**src/rtl/irq_arbiter_if.sv**
```systemverilog
// Core-side interrupt handshake plus the small configuration bus of irq_arbiter.
// The arbiter takes the slave modport; the core/config agent takes the master modport.
interface irq_arbiter_if;
  logic        int_ack;
  logic        int_sign_external;
  logic [7:0]  int_num_external;
  logic        cfg_we;
  logic [1:0]  cfg_addr;
  logic [31:0] cfg_wdata;
  logic [31:0] cfg_rdata;

  modport master (
    output int_ack, cfg_we, cfg_addr, cfg_wdata,
    input  int_sign_external, int_num_external, cfg_rdata
  );

  modport slave (
    input  int_ack, cfg_we, cfg_addr, cfg_wdata,
    output int_sign_external, int_num_external, cfg_rdata
  );
endinterface

```
**src/rtl/irq_arbiter.sv**
```systemverilog
// Edge-latching, fixed-priority interrupt arbiter feeding the CPU external interrupt inputs.
// Define IRQ_SYNC_EN to put a 2-flop synchronizer on every irq_in line (edge-to-request T+3).
module irq_arbiter #(
  parameter int         N_IRQ    = 8,
  parameter logic [7:0] VEC_BASE = 8'h20
) (
  input  logic             clk,
  input  logic             rst_n,
  input  logic [N_IRQ-1:0] irq_in,
  irq_arbiter_if.slave     bus
);
  localparam int IDX_W = (N_IRQ > 1) ? $clog2(N_IRQ) : 1;

  typedef enum logic [1:0] {IDLE, REQ, WAIT_LOW} state_t;

  state_t           state, state_nxt;
  logic [N_IRQ-1:0] mask, pending, irq_prev, irq_s;
  logic [N_IRQ-1:0] rise, eligible, w1c, ack_clr, cur_onehot;
  logic [IDX_W-1:0] cur_idx, cur_idx_nxt, winner;
  logic             sign, sign_nxt;
  logic [7:0]       num, num_nxt;
  logic             ack_take;
  logic             unused_wdata;

`ifdef IRQ_SYNC_EN
  logic [N_IRQ-1:0] sync_q1, sync_q2;

  always_ff @(posedge clk or negedge rst_n) begin
    if (!rst_n) begin
      sync_q1 <= '0;
      sync_q2 <= '0;
    end else begin
      sync_q1 <= irq_in;
      sync_q2 <= sync_q1;
    end
  end

  assign irq_s = sync_q2;
`else
  assign irq_s = irq_in;
`endif

  assign rise       = irq_s & ~irq_prev;
  assign eligible   = pending & mask;
  assign cur_onehot = N_IRQ'(1) << cur_idx;
  assign w1c        = (bus.cfg_we && bus.cfg_addr == 2'd1) ? bus.cfg_wdata[N_IRQ-1:0] : '0;
  assign ack_clr    = ack_take ? cur_onehot : '0;
  // Upper write-data bits beyond N_IRQ have no destination.
  assign unused_wdata = ^bus.cfg_wdata;

  always_comb begin
    // NOTE: every combinational output gets a default before any branch, so no latch is inferred.
    winner = '0;
    for (int i = N_IRQ - 1; i >= 0; i--) begin
      if (eligible[i]) winner = IDX_W'(i);
    end
  end

  always_comb begin
    state_nxt   = state;
    sign_nxt    = sign;
    num_nxt     = num;
    cur_idx_nxt = cur_idx;
    ack_take    = 1'b0;
    case (state)
      IDLE: begin
        if (|eligible) begin
          cur_idx_nxt = winner;
          num_nxt     = VEC_BASE + 8'(winner);
          sign_nxt    = 1'b1;
          state_nxt   = REQ;
        end
      end
      REQ: begin
        // Vector stays frozen here; a lost mask bit or a W1C of the active source withdraws it.
        if (bus.int_ack) begin
          ack_take  = 1'b1;
          sign_nxt  = 1'b0;
          state_nxt = WAIT_LOW;
        end else if (!mask[cur_idx] || w1c[cur_idx]) begin
          sign_nxt  = 1'b0;
          state_nxt = IDLE;
        end
      end
      WAIT_LOW: begin
        sign_nxt = 1'b0;
        if (!bus.int_ack) state_nxt = IDLE;
      end
      default: begin
        sign_nxt  = 1'b0;
        state_nxt = IDLE;
      end
    endcase
  end

  always_ff @(posedge clk or negedge rst_n) begin
    // NOTE: sequential state uses non-blocking assignments so all registers update from pre-edge values.
    if (!rst_n) begin
      state   <= IDLE;
      sign    <= 1'b0;
      num     <= '0;
      cur_idx <= '0;
    end else begin
      state   <= state_nxt;
      sign    <= sign_nxt;
      num     <= num_nxt;
      cur_idx <= cur_idx_nxt;
    end
  end

  always_ff @(posedge clk or negedge rst_n) begin
    if (!rst_n) begin
      mask     <= '0;
      pending  <= '0;
      irq_prev <= '0;
    end else begin
      irq_prev <= irq_s;
      // A fresh edge beats a same-cycle clear from ack or W1C.
      pending  <= (pending & ~(w1c | ack_clr)) | rise;
      if (bus.cfg_we && bus.cfg_addr == 2'd0) mask <= bus.cfg_wdata[N_IRQ-1:0];
    end
  end

  assign bus.int_sign_external = sign;
  assign bus.int_num_external  = num;

  always_comb begin
    bus.cfg_rdata = '0;
    case (bus.cfg_addr)
      2'd0:    bus.cfg_rdata = 32'(mask);
      2'd1:    bus.cfg_rdata = 32'(pending);
      2'd2:    bus.cfg_rdata = {16'h0, num, 6'h0, state == REQ, state != IDLE};
      default: bus.cfg_rdata = '0;
    endcase
  end
endmodule

```
**src/flat_wrapper.sv**
```systemverilog
// flat-port wrapper written by rule: the top's interface ports become plain ports
module irq_arbiter_flat 
#(
  parameter int         N_IRQ    = 8,
  parameter logic [7:0] VEC_BASE = 8'h20
)
  (clk, rst_n, irq_in, bus_int_ack, bus_cfg_we, bus_cfg_addr, bus_cfg_wdata, bus_int_sign_external, bus_int_num_external, bus_cfg_rdata);
  irq_arbiter_if bus_i ();
  input  logic clk;
  input  logic rst_n;
  input  logic [N_IRQ-1:0] irq_in;
  input wire logic [$bits(bus_i.int_ack)-1:0] bus_int_ack;
  input wire logic [$bits(bus_i.cfg_we)-1:0] bus_cfg_we;
  input wire logic [$bits(bus_i.cfg_addr)-1:0] bus_cfg_addr;
  input wire logic [$bits(bus_i.cfg_wdata)-1:0] bus_cfg_wdata;
  output wire logic [$bits(bus_i.int_sign_external)-1:0] bus_int_sign_external;
  output wire logic [$bits(bus_i.int_num_external)-1:0] bus_int_num_external;
  output wire logic [$bits(bus_i.cfg_rdata)-1:0] bus_cfg_rdata;
  assign bus_i.int_ack = bus_int_ack;
  assign bus_i.cfg_we = bus_cfg_we;
  assign bus_i.cfg_addr = bus_cfg_addr;
  assign bus_i.cfg_wdata = bus_cfg_wdata;
  assign bus_int_sign_external = bus_i.int_sign_external;
  assign bus_int_num_external = bus_i.int_num_external;
  assign bus_cfg_rdata = bus_i.cfg_rdata;
  irq_arbiter #(.N_IRQ(N_IRQ), .VEC_BASE(VEC_BASE)) u_core (.clk(clk), .rst_n(rst_n), .irq_in(irq_in), .bus(bus_i));
endmodule
```
**config.mk**
```make
export PLATFORM = ihp-sg13g2
export DESIGN_NAME = irq_arbiter_flat
export DESIGN_NICKNAME = d
export VERILOG_FILES = /design/src/rtl/irq_arbiter_if.sv /design/src/rtl/irq_arbiter.sv /design/src/flat_wrapper.sv
export SDC_FILE = /design/constraint.sdc
export NUM_CORES = 1
export LEC_CHECK = 0
export ABC_AREA = 1
export ABC_CLOCK_PERIOD_IN_PS = 2500
export BUFFER_PORTS_ARGS = -buffer_cell sg13g2_buf_2
export CAP_MARGIN = 0
export CORE_AREA = 22 22 104 107
export CTS_BUF_LIST = sg13g2_buf_4
export DETAILED_ROUTE_END_ITERATION = 12
export DIE_AREA = 0 0 126 129
export PLACE_DENSITY = 0.86
export SLEW_MARGIN = 20
export SYNTH_ARGS = -nofsm -noshare
export SYNTH_HDL_FRONTEND = slang
export SYNTH_SLANG_ARGS = --single-unit
```
**constraint.sdc**
```tcl
create_clock -name clk -period 2.5 [get_ports clk]
set_input_delay 0.25 -clock clk [delete_from_list [all_inputs] [get_ports clk]]
set_output_delay 0.25 -clock clk [all_outputs]
set_load 0.02 [all_outputs]
```
# After elaboration in Yosys (flattened, before gate mapping)
# Cells that the tools add are included.
# classes
eq_ne	7
n_reduce_logical	11
addsub	1
bitwise	7
div	0
multipliers	0
n_lt_le_gt_ge	1
shifts	1
mux	26
# ops
operator	n
$pmux 16 s3	1
$and 8x8->8	3
$mux 3	8
$mux 8	2
$not 8->8	2
$or 8x8->8	2
$mux 2	4
$reduce_or 8->1	1
$shl 1x3->8 const A	1
$add 6x3->7 const A	1
$mux 1	7
$bmux 1 s3	2
$pmux 2 s3	1
$eq 2x1->1 const B	2
$eq 2x2->1 const B	2
$logic_not 2->1	2
$lt 3x4->1 const B	1
$reduce_and 2->1	2
$ne 3x2->1 const B	1
$reduce_and 3->1	1
$logic_and 1x1->1	2
$ne 2x1->1 const B	1
$ne 2x2->1 const B	1
$pmux 1 s2	1
other kinds (3)	3
# word_totals
latch_bits	0
romBits	0
inputBits	46
ram_bits	0
word_cells	61
n_memories	0
output_inout_bits	41
register_bits	38

# Depth between registers and ports, before layout
# Gate-level depths: netlist of run 1.
# depth
word_depth	10
ltp_mapped	12

# Least setup slack after synthesis of run 1
# OpenSTA, ideal clock, no wires.
# synth_path
kind	register -> register
startpoint	register u_core.cur_idx[0]
endpoint	register u_core.sign, in the netlist u_core.bus.int_sign_external
setup_time_ps	119
synth_period_minus_slack_ps	1022
t_required_ps	2381
stages_incl_launch_ff	12
path_buffers	0
t_arrival_ps	903
path_slack_ps	1478
path_cell_list	dfrbpq_1 inv_2 nor2_1 inv_1 nor3_1 nor2_1 nand3_1 nand2_1 nand2_2 nand2_2 nand2_2 nand2_2
# synth_via
elab_chain_cells	6
# synth_lines
element	line	text
start: declaration	irq_arbiter.sv:19	logic [IDX_W-1:0] cur_idx, cur_idx_nxt, winner;
start signal: assignment	irq_arbiter.sv:107	cur_idx <= cur_idx_nxt;
$bmux 1 s3	irq_arbiter.sv:80	end else if (!mask[cur_idx] || w1c[cur_idx]) begin
$mux 1 (not written as such)	irq_arbiter.sv:80	
$logic_not 1->1	irq_arbiter.sv:80	
$logic_or 1x1->1 (*)	irq_arbiter.sv:80	
$ne 3x2->1 (no source line) (*)	-	
$reduce_and 2->1 (no source line) (*)	-	
end signal: assignment	irq_arbiter.sv:105	sign <= sign_nxt;
end: declaration	irq_arbiter.sv:20	logic sign, sign_nxt;
# Every way passes the cells marked *; elsewhere a longest branch is shown, timed or not. The select of a mux whose other input is x is not followed.
# A chain may end at the register's enable or synchronous reset.

# Worst setup path in the final report of run 1
# Ends and elaborated chain as after synthesis.

==> results of run 1 <==
cell usage after synthesis:
master    number
nor2_1        18
nand2b_1       4
a22oi_1        1
nand3b_1       1
a21oi_2        1
buf_1         25
a21oi_1        6
nand2_1       44
dfrbpq_1      31
buf_4          1
tielo          1
inv_4          1
nand2_2        5
o21ai_1       39
inv_1         38
nand3_1       13
nor2_2         4
inv_2          3
nor3_1        11
power groups by stage:
| stage | combinational, mW | sequential (mW) | clock [mW] |
|---|---|---|---|
| 4_1_cts | 0.402 | 0.848 | 0.252 |
| 6_report | 0.405 | 0.847 | 0.244 |
| 5_1_grt | 0.455 | 0.856 | 0.276 |
| 3_5_place_dp | 0.401 | 0.853 | 0 |
| 3_3_place_gp | 0.390 | 0.847 | 0 |
| 2_1_floorplan | 0.259 | 0.857 | 0 |
metal layers:
layer   share of wire  vias to the layer above  track usage
Metal1              -                      867            -
Metal2           0.54                      701        0.166
Metal3           0.43                       56       0.0949
Metal4          0.038                        0            0
Metal5              0                        -            0
worst max-delay path: stages, from the launching register on:
cell,delay [ns]
dfrbpq_1,0.18
buf_1,0.18
inv_2,0.08
nor2_1,0.13
inv_1,0.08
nor3_1,0.13
nor2_1,0.06
nand3_1,0.04
nand2_1,0.09
nand2_2,0.05
nand2_2,0.05
nand2_2,0.03
nand2_2,0.04
kinds of logic (layout without fill, tap and decap cells):
logic type,count (synthesis),in the layout
other,1,24
buffers and inverters,68,99
DFF,31,31
AOI/OAI and AO/OA,47,47
and+or+nand+nor,100,100
flip-flops by register name, indices dropped and copies added (netlist names):
signal	count
u_core.irq_prev	8
u_core.mask	8
u_core.pending	8
u_core.bus.int_num_external	2
u_core.cur_idx	2
u_core.state	2
u_core.bus.int_sign_external	1
metrics by stage:
stage               setup WS (ns)  instance area, um^2  instances  power, mW
floorplan                    1.48                 3380        270       1.12
global placement             1.19                 3590        291       1.24
detailed placement           1.17                 3590        291       1.25
CTS                          1.26                 3730        301       1.50
global route                 1.09                 3730        301       1.59
finish                       1.25                 3730        301       1.50
worst paths after layout:
path | start | to | slack (ns)
worst min-delay path | irq_in[5] | u_core.irq_prev[5]$_DFF_PN0_ | 0.12
max in group asynchronous | rst_n | u_core.mask[1]$_DFFE_PN0P_ | 1.72
min in group asynchronous | rst_n | u_core.irq_prev[7]$_DFF_PN0_ | 0.24
worst min register to register | u_core.irq_prev[1]$_DFF_PN0_ | u_core.pending[1]$_DFF_PN0_ | 0.26
worst max-delay path | u_core.cur_idx[0]$_DFFE_PN0P_ | u_core.bus.int_sign_external$_DFFE_PN0P_ | 1.25
worst max register to register | u_core.cur_idx[0]$_DFFE_PN0P_ | u_core.bus.int_sign_external$_DFFE_PN0P_ | 1.25
cell type report:
type / count / share of cell area
Sequential cell: 31 / 0.407
Multi-Input combinational cell: 147 / 0.335
Timing Repair Buffer: 47 / 0.110
Inverter: 42 / 0.0643
Tie cell: 24 / 0.0467
Clock buffer: 9 / 0.0351
Clock inverter: 1 / 0.00146
==> qor.yml, run 1 <==
power_and_ir_drop:
  seqPwrFrac: 0.566
  p_leak_nw: 206
  powerDensity_mw_per_mm2: 401
  internal-power_mw: 1.05
  clkPwrFrac: 0.163
  p_comb_frac: 0.271
  switchingPower_uw: 444
  ir_drop_v: 0.00315
  switching_share: 0.297
finish:
  multi_input_area_mm2: 0.00125
  antenna_cells: 0
  most-common-layout-cells: "nand2_1 (44), inv_1 (39), o21ai_1 (39)"
  finalCoreUtilization: 0.549
  layout_commonest_cell: "nand2_1"
  drive_gt1_frac: 0.203
  area_growth_pct: 16.1
  num-nets-final: 348
  fillers: 410
  register_area_mm2: 0.00152
sta:
  finClkSkew_ns: 0.00374
  drv_fanout: 0
  drv_slew: 0
  worst_pin_slew_ns: 0.229
  grt_setup_unrepaired: "no"
  hold_viol: 0
  setup_viol: 0
  slew_headroom: 0.909
  holdWs_ns: 0.121
  period_needed_ns: 1.25
  max_freq_mhz: 801
  fin_crit_sh: 0.499
  tns_ns: 0
clocking:
  clk_pin_slew_ns: 0.04
  cts_tree: "built"
  cts.htree.levels: 3
  post-cts-setup-buffers: 0
  cts_hold_buf: 0
  cts_root_buf: "buf_4"
  clk_path_buf_depth: 2
  cts_made_buffers: 9
  cts_sinks: 31
  clkLatencyLatePin_ns: 0.22
  cts_resized: 0
drt:
  routed_via_density: 5.40
  drt-metal2-wl_mm: 3.74
  drtIter0Drc: 103
  ant_nets: 0
  vias: 1624
  wire_per_inst_um: 23.2
  wirelength_mm: 6.98
  wl_metal3_mm: 2.97
  drc: 0
  dr_wl_metal4_um: 262
  dr.pass1.iters: 4
synthesis:
  synth.top_cell.area_share: 0.473
  yosysSeqAreaShare: 0.473
  yosysTopAreaCell: "dfrbpq_1"
  synthSimpleGateAreaFrac: 0.254
  synth-seq-cells: 31
  synth_comb_area_leader: "simple AND/OR/NAND/NOR gates"
  netlist_top_cells_area: "dfrbpq_1 (47%), o21ai_1 (11%), nand2_1 (9.9%), inv_1 (6.4%), buf_1 (5.7%)"
  synthCells: 247
  synth.cell_area_mm2: 0.00321
  synth_compound_area_frac: 0.135
  yosys_warnings: 1
  synthDistinctLibCells: 19
  synth_xor_area_frac: 0
  syn_avg_cell_area_um2: 13.0
  synthMuxAreaShare: 0
placement:
  post-dp-hpwl_mm: 5.78
  port_buffers: 38
  finalWeightedCongestion: 0.496
floorplanning:
  core-area_mm2: 0.00679
  fp-row-count: 22
  io_pins: 87
  die_x_um: 126
  tap_cells: 0
  die-height_um: 129
  die_area_mm2: 0.0163
  initial_core_util: 0.473
critical_path:
  worstPathMaxFanout: 8
  arrival_ns: 1.36
  critPathLaunchType: "register"
  worstSetupPathType: "reg2reg"
  r2r_cells: 12
  critPathRequiredTime_ns: 2.61
  end_kind: "register"
run_status:
  outcome: "finished clean"
grt:
  first_global_vias: 1680
  grt_max_degree: 9
  grt_first_pass_wirelength_mm: 10.8
  track_usage: 0.0628
  antenna_found_initial: 0
  overflow: 0
run:
  cap_violations: 0
hold_path:
  min_path_cells: 1
  hold_class: "in2reg"
Note: power is estimated with default switching activity, not from simulation.
==> run 2, diff against run 1 <==
--- a/config.mk
+++ b/config.mk
@@ -6,14 +6,14 @@
 export NUM_CORES = 1
 export LEC_CHECK = 0
 export ABC_AREA = 1
-export ABC_CLOCK_PERIOD_IN_PS = 2500
+export ABC_CLOCK_PERIOD_IN_PS = 1000
 export BUFFER_PORTS_ARGS = -buffer_cell sg13g2_buf_2
 export CAP_MARGIN = 0
-export CORE_AREA = 22 22 104 107
+export CORE_AREA = 22 22 108 111
 export CTS_BUF_LIST = sg13g2_buf_4
 export DETAILED_ROUTE_END_ITERATION = 12
-export DIE_AREA = 0 0 126 129
-export PLACE_DENSITY = 0.86
+export DIE_AREA = 0 0 130 133
+export PLACE_DENSITY = 0.82
 export SLEW_MARGIN = 20
 export SYNTH_ARGS = -nofsm -noshare
 export SYNTH_HDL_FRONTEND = slang
==> constraint.sdc (replaced) <==
create_clock -name clk -period 1 [get_ports clk]
set_input_delay 0.1 -clock clk [delete_from_list [all_inputs] [get_ports clk]]
set_output_delay 0.1 -clock clk [all_outputs]
set_load 0.02 [all_outputs]
==> run 2 against run 1 <==
Net effect: the run now ends with negative setup slack unresolved; wire length up 8.0%; clock-buffer cell count unchanged; sequential share of layout area down 3.8 points; hold slack worse by 0.050 ns; die area up 6.4%; flip-flop and latch count unchanged; critical path depth down 1; critical endpoint unchanged; largest cell class unchanged; largest power group unchanged; highest routed layer is now Metal5.
==> qor.yml, run 2 (synthesis results as in run 1) <==
run_status:
  outcome: "finished, violations left"  # was finished clean
  violations: "negative setup slack"
critical_path:
  slowest_stage: "dfrbpq_2"  # was dfrbpq_1
  worstPathMaxFanout: 8  # unchanged
  critPathRequiredTime_ns: 1.11  # was 2.61 ns
  critPathLaunch: "u_core.cur_idx[1]$_DFFE_PN0P_"  # was u_core.cur_idx[0]$_DFFE_PN0P_
  worstSetupPathType: "reg2reg"  # unchanged
  reg2reg_to: "u_core.bus.int_sign_external$_DFFE_PN0P_"  # unchanged
  critPathLaunchType: "register"  # unchanged
  timing.rr.start: "u_core.cur_idx[1]$_DFFE_PN0P_"  # was u_core.cur_idx[0]$_DFFE_PN0P_
  endpoint: "u_core.bus.int_sign_external$_DFFE_PN0P_"  # unchanged
  r2r_slack_ns: -0.03  # was 1.25 ns
  cpPeakStageDelay_ns: 0.25  # was 0.18 ns
  r2r_cells: 11  # was 12
  crit_path_frequent_cell: "nand2_2"  # unchanged
  path_cells: "buf_1, nand3_1, nand2_1, nor2_1, nor2_1, nand3_1, nand2_2, nand2_2, nand2_2, nand2_2, nand2_2"  # was buf_1, inv_2, nor2_1, inv_1, nor3_1, nor2_1, nand3_1, nand2_1, nand2_2, nand2_2, nand2_2, nand2_2
  end_kind: "register"  # unchanged
  arrival_ns: 1.14  # was 1.36 ns
finish:
  fillers: 461  # was 410
  register_area_mm2: 0.00153  # was 0.00152 mm^2
  antenna_cells: 0  # unchanged
  largestRegisters: "u_core.irq_prev x8, u_core.mask x8, u_core.pending x8"  # unchanged
  area_growth_pct: 28.7  # was 16.1%
  finalCoreUtilization: 0.553  # was 0.549
  num-nets-final: 379  # was 348
  drive_gt1_frac: 0.249  # was 0.203
  multi_input_area_mm2: 0.00129  # was 0.00125 mm^2
  most-common-layout-cells: "inv_1 (43), buf_2 (43), nand2_1 (41)"  # was nand2_1 (44), inv_1 (39), o21ai_1 (39)
run:
  cap_violations: 0  # unchanged
sta:
  max_freq_mhz: 970  # was 801 MHz
  drv_slew: 0  # unchanged
  slew_headroom: 0.898  # was 0.909
  drv_fanout: 0  # unchanged
  worst_slack_ns: -0.0313  # was 1.25 ns
  hold_viol: 0  # unchanged
  setup_viol: 2  # was 0
  holdWs_ns: 0.0710  # was 0.121 ns
  fin_crit_sh: 1.03  # was 0.499
  grt_setup_unrepaired: "yes"  # was no
  finClkSkew_ns: 0.00443  # was 0.00374 ns
  worst_pin_slew_ns: 0.256  # was 0.229 ns
  tns_ns: -0.0476  # was 0 ns
  period_needed_ns: 1.03  # was 1.25 ns
drt:
  routed_via_density: 5.26  # was 5.40
  wire_per_inst_um: 22.3  # was 23.2 um
  vias: 1779  # was 1624
  ant_nets: 0  # unchanged
  drc: 0  # unchanged
  drtIter0Drc: 137  # was 103
  dr.pass1.iters: 4  # unchanged
  wirelength_mm: 7.53  # was 6.98 mm
grt:
  grt_max_degree: 9  # unchanged
  antenna_found_initial: 0  # unchanged
  grt_first_pass_wirelength_mm: 11.6  # was 10.8 mm
  overflow: 0  # unchanged
  first_global_vias: 1800  # was 1680
  track_usage: 0.0620  # was 0.0628
power_and_ir_drop:
  power_mw: 4.03  # was 1.50 mW
  p_leak_nw: 224  # was 206 nW
  ir_drop_v: 0.00736  # was 0.00315 V
  powerDensity_mw_per_mm2: 977  # was 401 mW/mm^2
clocking:
  cts_root_buf: "buf_4"  # unchanged
  clkLatencyLatePin_ns: 0.22  # about the same
  clk_pin_slew_ns: 0.04  # about the same
  cts_tree: "built"  # unchanged
  cts.htree.levels: 3  # unchanged
  cts_made_buffers: 9  # unchanged
  clk_path_buf_depth: 2  # unchanged
  cts_sinks: 31  # unchanged
floorplanning:
  core-area_mm2: 0.00747  # was 0.00679 mm^2
  fp-row-count: 23  # was 22
  tap_cells: 0  # unchanged
  initial_core_util: 0.430  # was 0.473
  io_pins: 87  # unchanged
  die-height_um: 133  # was 129 um
  die_area_mm2: 0.0173  # was 0.0163 mm^2
  die_x_um: 130  # was 126 um
placement:
  post-dp-hpwl_mm: 5.97  # was 5.78 mm
  port_buffers: 38  # unchanged
  finalWeightedCongestion: 0.512  # was 0.496
hold_path:
  min-delay-start: "bus_int_ack"  # was irq_in[5]
  hold_class: "in2reg"  # unchanged
  min_path_cells: 3  # was 1
==> run 2: routing by layer <==
metal / up-vias / wire, um / track usage
Metal5: - / 12 / 0
Metal4: 2 / 545 / 0.000274
Metal3: 77 / 3020 / 0.0918
Metal2: 767 / 3960 / 0.166
Metal1: 933 / - / -
==> run 2: worst max-delay path, delay by kind of cell (launching register included) <==
kind,cells,cell delay (ns)
buf+inv,1,0.09
flops,1,0.25
simple gates,10,0.57
==> run 2: cell type report <==
class	count	area share
clock inverters	7	0.00923
inverters	42	0.0598
repair buffers	78	0.175
multi-input cells	147	0.312
clock buffers	9	0.0316
tie cells	24	0.0422
flip-flops and latches	31	0.370
==> run 2: where the power goes <==
| group | internal, mW | switching [mW] |
|---|---|---|
| logic | 0.462 | 0.744 |
| clock network | 0.350 | 0.325 |
| registers | 1.98 | 0.172 |
==> run 2: metrics by stage <==
stage / cells / worst slack, ns / area (um^2)
2_1_floorplan: 270 / 0.0162 / 3380
3_3_place_gp: 311 / -0.0261 / 3750
3_5_place_dp: 311 / -0.0511 / 3750
4_1_cts: 339 / -0.0183 / 4090
5_1_grt: 338 / -0.117 / 4130
6_report: 338 / -0.0313 / 4130
==> run 2: how the worst min path moves through the flow <==
stage | endpoint
floorplan | u_core.irq_prev[0]$_DFF_PN0_
global placement | u_core.irq_prev[4]$_DFF_PN0_
detailed placement | u_core.irq_prev[2]$_DFF_PN0_
CTS | u_core.state[1]$_DFFE_PN0P_
global route | u_core.state[1]$_DFFE_PN0P_
finish | u_core.state[1]$_DFFE_PN0P_
==> run 2: timing repair <==
action | CTS | global route
endpoints found under the setup margin | 1 | 9
endpoints found under the hold margin | 8 | 0
gates resized for setup | 5 | 15
setup buffers | 4 | 0
pin swaps | 3 | 6
hold buffers | 8 | 0
gates cloned | 0 | 0
